--- src/rtl/pc_pkg.sv ---
// Shared definitions for the PC fetch unit: FSM state encoding, instruction size
// and the default reset vector.
package pc_pkg;

    typedef enum logic [1:0] {
        REQ  = 2'd0,
        WAIT = 2'd1,
        HOLD = 2'd2,
        HALT = 2'd3
    } fetch_state_e;

    localparam int unsigned INSTR_BYTES          = 4;
    localparam logic [31:0] DEFAULT_RESET_VECTOR = 32'h0000_0000;

endpackage

--- src/rtl/pc_fetch_unit_pc_reg.sv ---
// Program counter register: asynchronous active-high reset to RESET_VECTOR and a
// load enable.
module pc_reg
    import pc_pkg::*;
#(
    parameter int               XLEN         = 32,
    parameter logic [XLEN-1:0]  RESET_VECTOR = XLEN'(DEFAULT_RESET_VECTOR)
) (
    input  logic            clk,
    input  logic            rst,
    input  logic            load_en,
    input  logic [XLEN-1:0] pc_d,
    output logic [XLEN-1:0] pc_q
);

    // PC storage, loaded only when the fetch FSM asks for it
    always_ff @(posedge clk or posedge rst) begin
        if (rst) begin
            pc_q <= RESET_VECTOR;
        end else if (load_en) begin
            pc_q <= pc_d;
        end
    end

endmodule

--- src/rtl/pc_fetch_unit.sv ---
// Instruction fetch unit: owns the PC, issues one request at a time and hands the
// tagged instruction to decode. Macro PC_MISALIGN_TRAP_EN enables the misalign trap.
module pc_fetch_unit
    import pc_pkg::*;
#(
    parameter int               XLEN         = 32,
    parameter logic [XLEN-1:0]  RESET_VECTOR = XLEN'(DEFAULT_RESET_VECTOR)
) (
    input  logic            clk,
    input  logic            rst,
    output logic            imem_req_valid,
    input  logic            imem_req_ready,
    output logic [XLEN-1:0] imem_req_addr,
    input  logic            imem_resp_valid,
    input  logic [XLEN-1:0] imem_resp_data,
    input  logic            redirect_valid,
    input  logic [XLEN-1:0] redirect_target,
    input  logic            dec_ready,
    output logic            instr_valid,
    output logic [XLEN-1:0] instr_data,
    output logic [XLEN-1:0] instr_pc,
    output logic            misalign_err
);

    localparam logic [XLEN-1:0] PC_STEP    = XLEN'(INSTR_BYTES);
    localparam logic [XLEN-1:0] ALIGN_MASK = XLEN'(INSTR_BYTES - 1);

    fetch_state_e    state_q, state_d;
    logic            req_valid_q, req_valid_d;
    logic            squash_q, squash_d;
    logic [XLEN-1:0] req_pc_q, req_pc_d;
    logic            instr_valid_q, instr_valid_d;
    logic [XLEN-1:0] instr_data_q, instr_data_d;
    logic [XLEN-1:0] instr_pc_q, instr_pc_d;
    logic            misalign_q, misalign_d;
    logic [XLEN-1:0] pc_q, pc_d;
    logic            pc_load;
    logic            req_fire;
    logic            redirect_bad;
    logic            redirect_ok;
    logic [XLEN-1:0] redirect_pc;

`ifdef PC_MISALIGN_TRAP_EN
    assign redirect_bad = redirect_valid & ((redirect_target & ALIGN_MASK) != '0);
    assign redirect_pc  = redirect_target;
`else
    assign redirect_bad = 1'b0;
    assign redirect_pc  = redirect_target & ~ALIGN_MASK;
`endif

    assign redirect_ok = redirect_valid & ~redirect_bad;
    assign req_fire    = req_valid_q & imem_req_ready;

    pc_reg #(
        .XLEN         (XLEN),
        .RESET_VECTOR (RESET_VECTOR)
    ) u_pc_reg (
        .clk     (clk),
        .rst     (rst),
        .load_en (pc_load),
        .pc_d    (pc_d),
        .pc_q    (pc_q)
    );

    // Fetch FSM next-state; a redirect outranks dec_ready and memory responses
    always_comb begin
        state_d       = state_q;
        squash_d      = squash_q;
        req_pc_d      = req_pc_q;
        instr_valid_d = instr_valid_q;
        instr_data_d  = instr_data_q;
        instr_pc_d    = instr_pc_q;
        misalign_d    = misalign_q;
        pc_d          = pc_q;
        pc_load       = 1'b0;

        case (state_q)
            REQ: begin
                if (redirect_ok) begin
                    pc_d          = redirect_pc;
                    pc_load       = 1'b1;
                    instr_valid_d = 1'b0;
                    if (req_fire) begin
                        // memory already took the old address; its reply must be dropped
                        state_d  = WAIT;
                        squash_d = 1'b1;
                    end else begin
                        state_d = REQ;
                    end
                end else if (req_fire) begin
                    state_d  = WAIT;
                    req_pc_d = pc_q;
                    pc_d     = pc_q + PC_STEP;
                    pc_load  = 1'b1;
                end else begin
                    state_d = REQ;
                end
            end
            WAIT: begin
                if (redirect_ok) begin
                    pc_d          = redirect_pc;
                    pc_load       = 1'b1;
                    instr_valid_d = 1'b0;
                    if (imem_resp_valid) begin
                        state_d  = REQ;
                        squash_d = 1'b0;
                    end else begin
                        squash_d = 1'b1;
                    end
                end else if (imem_resp_valid) begin
                    if (squash_q) begin
                        squash_d = 1'b0;
                        state_d  = REQ;
                    end else begin
                        instr_data_d  = imem_resp_data;
                        instr_pc_d    = req_pc_q;
                        instr_valid_d = 1'b1;
                        state_d       = HOLD;
                    end
                end else begin
                    state_d = WAIT;
                end
            end
            HOLD: begin
                if (redirect_ok) begin
                    pc_d          = redirect_pc;
                    pc_load       = 1'b1;
                    instr_valid_d = 1'b0;
                    state_d       = REQ;
                end else if (dec_ready) begin
                    instr_valid_d = 1'b0;
                    state_d       = REQ;
                end else begin
                    state_d = HOLD;
                end
            end
            HALT: begin
                state_d       = HALT;
                instr_valid_d = 1'b0;
            end
            default: begin
                state_d = REQ;
            end
        endcase

        if (redirect_bad && (state_q != HALT)) begin
            state_d       = HALT;
            misalign_d    = 1'b1;
            instr_valid_d = 1'b0;
            squash_d      = 1'b0;
            pc_load       = 1'b0;
        end else begin
            misalign_d = misalign_q;
        end
    end

    assign req_valid_d = (state_d == REQ);

    // State and output registers
    always_ff @(posedge clk or posedge rst) begin
        if (rst) begin
            state_q       <= REQ;
            req_valid_q   <= 1'b0;
            squash_q      <= 1'b0;
            req_pc_q      <= '0;
            instr_valid_q <= 1'b0;
            instr_data_q  <= '0;
            instr_pc_q    <= '0;
            misalign_q    <= 1'b0;
        end else begin
            state_q       <= state_d;
            req_valid_q   <= req_valid_d;
            squash_q      <= squash_d;
            req_pc_q      <= req_pc_d;
            instr_valid_q <= instr_valid_d;
            instr_data_q  <= instr_data_d;
            instr_pc_q    <= instr_pc_d;
            misalign_q    <= misalign_d;
        end
    end

    assign imem_req_valid = req_valid_q;
    assign imem_req_addr  = pc_q;
    assign instr_valid    = instr_valid_q;
    assign instr_data     = instr_data_q;
    assign instr_pc       = instr_pc_q;
    assign misalign_err   = misalign_q;

endmodule

--- config.mk ---
export PLATFORM = ihp-sg13g2
export DESIGN_NAME = pc_fetch_unit
export DESIGN_NICKNAME = d
export VERILOG_FILES = /design/src/rtl/pc_pkg.sv /design/src/rtl/pc_fetch_unit_pc_reg.sv /design/src/rtl/pc_fetch_unit.sv
export SDC_FILE = /design/constraint.sdc
export NUM_CORES = 1
export LEC_CHECK = 0
export BUFFER_PORTS_ARGS = -buffer_cell sg13g2_buf_2
export CELL_PAD_IN_SITES_DETAIL_PLACEMENT = 1
export CELL_PAD_IN_SITES_GLOBAL_PLACEMENT = 1
export CORE_ASPECT_RATIO = 1.2
export CORE_MARGIN = 24
export CORE_UTILIZATION = 25
export CTS_CLUSTER_SIZE = 8
export DETAILED_ROUTE_END_ITERATION = 10
export MAX_ROUTING_LAYER = Metal4
export PLACE_DENSITY_LB_ADDON = 0.1
export SLEW_MARGIN = 20
export SYNTH_ARGS = -nofsm -noshare
export SYNTH_HDL_FRONTEND = slang
export SYNTH_SLANG_ARGS = --single-unit
--- constraint.sdc ---
create_clock -name clk -period 6.6 [get_ports clk]
set_input_delay 1.32 -clock clk [delete_from_list [all_inputs] [get_ports clk]]
set_output_delay 1.32 -clock clk [all_outputs]
set_load 0.005 [all_outputs]
# After elaboration in Yosys (flattened, before gate mapping)
# Index checks and enable logic that the tools add are counted.
word_totals:
  ff_bits: 133
  latch_bits: 0
  ramBits: 0
  romBits: 0
  out_inout_bits: 99
  elab_cells: 61
  mem_count: 0
op_classes:
  addsub: 1
  mul: 0
  div_mod_pow: 0
  order_cmp: 0
  n_eq_ne: 10
  shift: 0
  mux: 29
  bitwise: 3
  n_reduce_logical: 10
op_table:
  columns: ["operator", "n"]
  rows:
  - ["2-to-1 mux 32 bit", 3]
  - ["one-hot mux 32 bit (2 select lines)", 1]
  - ["adder 32 x 3 -> 32 bit, second input constant", 1]
  - ["AND reduction 4 bit", 4]
  - ["2-to-1 mux 1 bit", 15]
  - ["2-to-1 mux 2 bit", 6]
  - ["!= test 3 bit, second input constant", 4]
  - ["one-hot mux 2 bit (4 select lines)", 1]
  - ["== test 2 bit, second input constant", 2]
  - ["logical NOT 2 bit", 2]
  - ["!= test 2 bit, second input constant", 2]
  - ["one-hot mux 1 bit (2 select lines)", 2]
  - ["one-hot mux 1 bit (4 select lines)", 1]
  - ["nonzero test 2 bit", 2]
  - ["AND reduction 3 bit", 1]
  - ["== test 2 x 1 -> 1 bit, second input constant", 1]
  - ["!= test 2 x 1 -> 1 bit, second input constant", 1]
  - ["inverter 1 bit", 2]
  - ["OR reduction 2 bit", 1]
  - ["AND 1 bit", 1]

# Longest topological paths before layout
# Gate-level depths: netlist of the first run.
logic_depth:
  word_depth: 5
  mapped_depth: 8

# Hierarchy
# A second synthesis of the first run with hierarchy kept.
unflattened:
  cells_unflattened: 561
  area_unflattened_um2: 11878.6
modules_own_cells:
  columns: ["module", "n_inst", "cells_each", "area_per_inst_um2", "seq_area_each_um2"]
  rows:
  - ["pc_fetch_unit", 1, 492, 9539.8, 4947.9]
  - ["pc_reg", 1, 69, 2338.8, 1567.6]

# Worst setup path before layout of the first run
# OpenSTA, ideal clock, no wires.
synth_path:
  kind: "input -> register"
  startpoint: "input imem_req_ready"
  endpoint: "register req_pc_q[4]"
  arrival_time_ps: 2099
  required_ps: 6477
  setup_slack_ps: 4378
  cell_stages: 7
  cell_sequence: "and2_1 buf_2 a22oi_1 buf_8 nor2_2 buf_2 mux2_2"
synth_via:
  elab_chain_len: 2
synth_rtl:
  columns: ["item", "line", "text"]
  rows:
  - ["start: declaration", "pc_fetch_unit.sv:12", "input logic imem_req_ready,"]
  - ["AND 1 bit", "pc_fetch_unit.sv:52", "assign req_fire = req_valid_q & imem_req_ready;"]
  - ["AND reduction 3 bit (no line)", null, null]
  - ["end signal: assignment", "pc_fetch_unit.sv:174", "req_pc_q <= req_pc_d;"]
  - ["end: declaration", "pc_fetch_unit.sv:31", "logic [XLEN-1:0] req_pc_q, req_pc_d;"]
# No other way between the ends.
# A chain may end at the register's enable or synchronous reset.

# Worst setup path in the final report of the first run
layout_path:
  startpoint: "input imem_req_ready"
  endpoint: "register req_pc_q[12]"
# The elaborated chain is that of the path after synthesis.

==> results of run 1 <==
-- path summary, 6_finish.rpt --
kind | start | endpoint | cells after the start
worst min register to register | req_pc_q[23] | instr_pc[23] | 1
min in group asynchronous | rst | instr_data[17] | 2
worst min-delay path | req_pc_q[23] | instr_pc[23] | 1
worst max-delay path | imem_req_ready | req_pc_q[12] | 8
max in group asynchronous | rst | instr_pc[8] | 7
worst max register to register | state_q[1] | req_pc_q[12] | 8
-- sequential cells by signal, summed over array words and instances, names as in the netlist --
signal          cells
u_pc_reg.pc_q      30
instr_valid         1
state_q             2
imem_req_valid      1
req_pc_q           30
instr_data         32
instr_pc           30
squash_q            1
-- cells in the mapped netlist, drive strengths merged, types with 5 or more instances --
cell type / number
mux2: 96
nand2: 19
and3: 5
nand2b: 10
nor3: 12
nor2: 29
a21oi: 36
o21ai: 34
nand3: 10
dfrbpq: 127
a22oi: 8
and2: 6
nor4: 9
nand4: 12
buf: 45
a21o: 8
inv: 13
-- cell families after synthesis --
group | Yosys count | synth area share [%]
mux | 96 | 16.4
flops | 127 | 58.4
other cells | 1 | 0.0682
compound gates | 90 | 8.28
simple gates | 122 | 11.2
buf+inv | 58 | 5.64
-- metrics by stage --
stage                     area (sq um)  hold slack (ns)
final                            13600            0.303
after global routing             13600            0.290
after CTS                        13600            0.287
after detailed placement         12100            0.304
after global placement           12100            0.308
after floorplan                  10700            0.284
-- worst max-delay path, cell delays in order --
cell	delay, ns
buf_2	0.05
and2_1	0.17
a22oi_1	0.27
nor2_2	0.25
buf_1	0.29
buf_1	0.24
buf_1	0.27
mux2_1	0.21
-- metal layers --
layer	track usage [%]	vias to the layer above	share of wire (%)
Metal3	9.49	27	49
Metal5	-	-	0
Metal2	12.6	2127	50
Metal4	0	0	0.55
Metal1	-	2320	-
-- power breakdown --
group | switching [mW] | internal (mW)
logic | 0.334 | 0.393
clock network | 0.297 | 0.718
registers | 0.172 | 1.54
-- cell usage in the layout (no fill, tap or decap), types with 2 or more instances in the layout --
master,netlist,final
dfrbpq_1,127,127
buf_8,7,33
tielo,1,5
or4_1,2,2
buf_1,13,61
a21o_1,8,8
nor2_2,2,2
inv_1,13,14
nand4_1,12,12
buf_2,17,161
nand2b_1,10,10
a21oi_1,36,36
nor3_1,8,8
nor4_1,5,5
nand3_1,10,10
buf_16,0,16
o21ai_1,34,34
and3_1,5,5
a22oi_1,8,8
mux2_1,95,95
and4_1,2,2
nand2_1,19,19
and2_1,6,6
nor4_2,4,4
nor2_1,27,27
a221oi_1,4,4
nor3_2,4,4
-- cell type report --
type,count,area share [%]
clock buffers,49,11.1
tie cells,5,0.268
multi-input cells,308,28.2
inverters,13,0.522
repair buffers,222,14.0
flip-flops and latches,127,45.9
clock inverters,1,0.0401
==> impl_metrics.yaml, run 1 <==
final_layout:
  fill_cells: 2903
  final_cells: 725
  area_growth_pct: 27.3
  drive_gt1_share_pct: 30.8
  seqCellArea_sq_um: 6220
  utilization_pct: 32.3
  multiInputGateArea_sq_um: 3820
  diodes: 0
  nets: 796
place:
  dp_cells: 675
  place.gp.congestion: 0.658
  pre_cts_ws_ns: 3.35
  place_hpwl_mm: 20.9
  port_buffers: 161
setup_path:
  worst_setup_path_start_kind: "input port"
  r2r_setup_slack_ns: 4.50
  setup.worst_path.class: "input port to register"
  crit_fanout: 8
  end_kind: "register"
  required_ns: 6.86
  arrival_ns: 3.08
floorplanning:
  die_y_microns: 274
  initial_core_util_pct: 25.4
  row_count: 59
  die_w_microns: 236
  die_area_sq_um: 64800
  n_tap_cell: 0
  ios: 169
  fp.coreArea_sq_um: 42000
yosys:
  synth_top_area_share_pct: 58.4
  synthCells: 494
  yosys.area.top_type: "dfrbpq_1"
  synth.distinct_cells: 34
  synth_area_leaders: "dfrbpq_1 (58%), mux2_1 (16%), a21oi_1 (3.1%), o21ai_1 (2.9%), nor2_1 (1.8%)"
  ys_seq_elements: 127
  synthFlopType: "dfrbpq_1"
  netlist_area_sq_um: 10600
  ys_seq_area_share_pct: 58.4
  avgSynthCellArea_sq_um: 21.6
  yosysWarnings: 1
cts:
  numCtsBuffers: 49
  cts_num_sinks: 127
  post-cts-setup-buffers: 0
  insertion_delay_ns: 0.38
  cts_hold_buf: 0
  h-tree-depth: 5
  cts_tree: "built"
  clk_path_buf_depth: 3
  cts.repair.resized: 0
  cts.reportedPaths.clkPinSlew_ns: 0.03
  root_buffer: "buf_8"
drt:
  drtIter0Drc: 181
  drt-vias-per-instance: 6.17
  first_pass_iters: 4
  drc: 0
  wl_metal4_microns: 147
  antenna_left: 0
  drt-metal2-wl_mm: 13.5
  vias: 4474
  wl_mm: 26.8
  wl_per_cell_microns: 37.0
  metal3WireLength_mm: 13.2
sta:
  drv_fanout: 1
  finalSetupViolCount: 0
  finalCritPeriodShare_pct: 42.8
  fmax_ghz: 0.354
  rsz0062_at_grt: "false"
  maxSlewHeadroom_pct: 81.3
  setup_tns_ns: 0
  worst_slack_ns: 3.78
  tightest_slew_ns: 0.468
  report.final.slew_viol_count: 0
  finalHoldViolCount: 0
  fin_skew_ns: 0.0245
  period_needed_ns: 2.82
hold_path:
  hold_class: "register to register"
global_routing:
  grt_first_pass_wirelength_mm: 39.4
  first_global_vias: 5080
  grt_max_degree: 17
  antenna_found_initial: 0
  overflow: 0
  track_usage_pct: 7.51
job:
  drv_cap: 0
power:
  power_density_nw_per_um2: 255
  vdd_drop_max_uv: 2460
  power.total_mw: 3.46
  p_leak_nw: 1820
run_status:
  failed_checks: "max-fanout violations"
  outcome: "finished, violations left"
(Power assumes the default switching activity.)
==> run 2, diff against run 1 <==
==> constraint.sdc (replaced) <==
create_clock -name clk -period 2.7 [get_ports clk]
set_input_delay 0.54 -clock clk [delete_from_list [all_inputs] [get_ports clk]]
set_output_delay 0.54 -clock clk [all_outputs]
set_load 0.005 [all_outputs]
==> run 2 against run 1 <==
  * The run still ends with max-fanout violations unresolved
  * Die area unchanged
  * Global-route usage up 0.21 points
  * Via count up 1.1%
  * Setup slack worse by 2.8 ns
  * First-iteration DRC count down 27%
==> impl_metrics.yaml, run 2 (same netlist as run 1, synthesis figures left out) <==
run_status:
  outcome: "finished, violations left"
  failed_checks: "max-fanout violations"
job:
  drv_cap: 0
drt:
  wl_metal4_microns: 126
  vias: 4522
  first_pass_iters: 4
  metal3WireLength_mm: 13.7
  antenna_left: 0
  highest_layer: "Metal4"
  drtIter0Drc: 132
  wl_per_cell_microns: 37.6
  drc: 0
  wl_mm: 27.4
  drt-vias-per-instance: 6.21
  drt-metal2-wl_mm: 13.5
power:
  p_leak_nw: 1820
  power_density_nw_per_um2: 621
  vdd_drop_max_uv: 8020
  power.total_mw: 8.44
floorplanning:
  initial_core_util_pct: 25.4
  n_tap_cell: 0
  die_y_microns: 274
  row_count: 59
  ios: 169
  die_area_sq_um: 64800
  fp.coreArea_sq_um: 42000
  die_w_microns: 236
place:
  place_hpwl_mm: 21.3
  place.gp.congestion: 0.671
  dp_cells: 678
  port_buffers: 161
sta:
  rsz0062_at_grt: "false"
  tightest_slew_ns: 0.570
  finalSetupViolCount: 0
  fin_skew_ns: 0.00928
  report.final.slew_viol_count: 0
  setup_tns_ns: 0
  drv_fanout: 1
  fmax_ghz: 0.569
  finalHoldViolCount: 0
  maxSlewHeadroom_pct: 77.3
  finalCritPeriodShare_pct: 65.1
  holdWs_ns: 0.314
  period_needed_ns: 1.76
setup_path:
  end_kind: "register"
  required_ns: 2.93
  arrival_ns: 1.99
  startpoint: "u_pc_reg.pc_q[12]"
  setup.worst_path.class: "register to register"
  r2r-start: "u_pc_reg.pc_q[12]"
  crit_fanout: 6
  worst_setup_path_start_kind: "register"
cts:
  cts.reportedPaths.clkPinSlew_ns: 0.03
  cts.repair.resized: 0
  cts_num_sinks: 127
  insertion_delay_ns: 0.37
  numCtsBuffers: 49
  cts_hold_buf: 0
  post-cts-setup-buffers: 0
  root_buffer: "buf_8"
  clk_path_buf_depth: 3
  cts_tree: "built"
  h-tree-depth: 5
hold_path:
  worstHoldStart: "instr_pc[4]"
  hold_class: "register to register"
final_layout:
  final_cells: 728
  area_growth_pct: 27.6
  nets: 799
  largest_reg_flops: 32
  layout_common_cells: "buf_2 (162), dfrbpq_1 (127), mux2_1 (95), buf_1 (63), a21oi_1 (36)"
  drive_gt1_share_pct: 30.9
  utilization_pct: 32.4
  diodes: 0
  layout_commonest_cell: "buf_2"
global_routing:
  grt_first_pass_wirelength_mm: 40.4
  overflow: 0
  grt_max_degree: 17
  antenna_found_initial: 0
  track_usage_pct: 7.72
  first_global_vias: 5147
==> run 2: changes by cell type in the layout (fill, tap and decap cells not counted) <==
cell / before / now
buf_1: 61 / 63
inv_1: 14 / 13
inv_2: 0 / 1
buf_2: 161 / 162
==> run 2: critical path: stages (launching register included) <==
cell	delay, ns
dfrbpq_1	0.28
and4_2	0.26
nand4_1	0.49
nor3_2	0.31
a21oi_1	0.15
nor4_2	0.15
==> run 2: layout make-up <==
type / instances / area [sq um]
fill: 2904 / 28400
sequential: 127 / 6220
multi-input combinational: 308 / 3820
timing repair buffer: 225 / 1930
clock buffer: 49 / 1500
inverter: 13 / 72.6
tie: 5 / 36.3
clock inverter: 1 / 5.44
==> run 2: worst paths after layout <==
kind	slack (ns)	cells after the start	endpoint
worst min-delay path	0.31	1	instr_pc[4]
max in group asynchronous	1.54	5	imem_req_valid
worst max-delay path	0.94	5	u_pc_reg.pc_q[28]
min in group asynchronous	0.61	3	req_pc_q[28]
worst min register to register	0.31	1	instr_pc[4]
worst max register to register	0.94	5	u_pc_reg.pc_q[28]
==> run 2: metrics by stage <==
stage          setup WS [ns]  instance area [sq um]
4_1_cts                0.921                  13600
5_1_grt                0.781                  13600
3_3_place_gp           0.677                  12100
3_5_place_dp           0.648                  12100
2_1_floorplan          0.840                  10700
6_report               0.941                  13600
==> run 2: routing by layer <==
metal,global-route usage (%),vias up
Metal1,-,2328
Metal2,12.8,2170
Metal3,9.87,24
Metal4,0,0
Metal5,-,-
==> run 2: where the power goes <==
part           switching, mW  total (mW)  internal (mW)
combinational          0.815        1.78          0.962
sequential             0.426        4.20           3.77
clock                  0.710        2.47           1.75
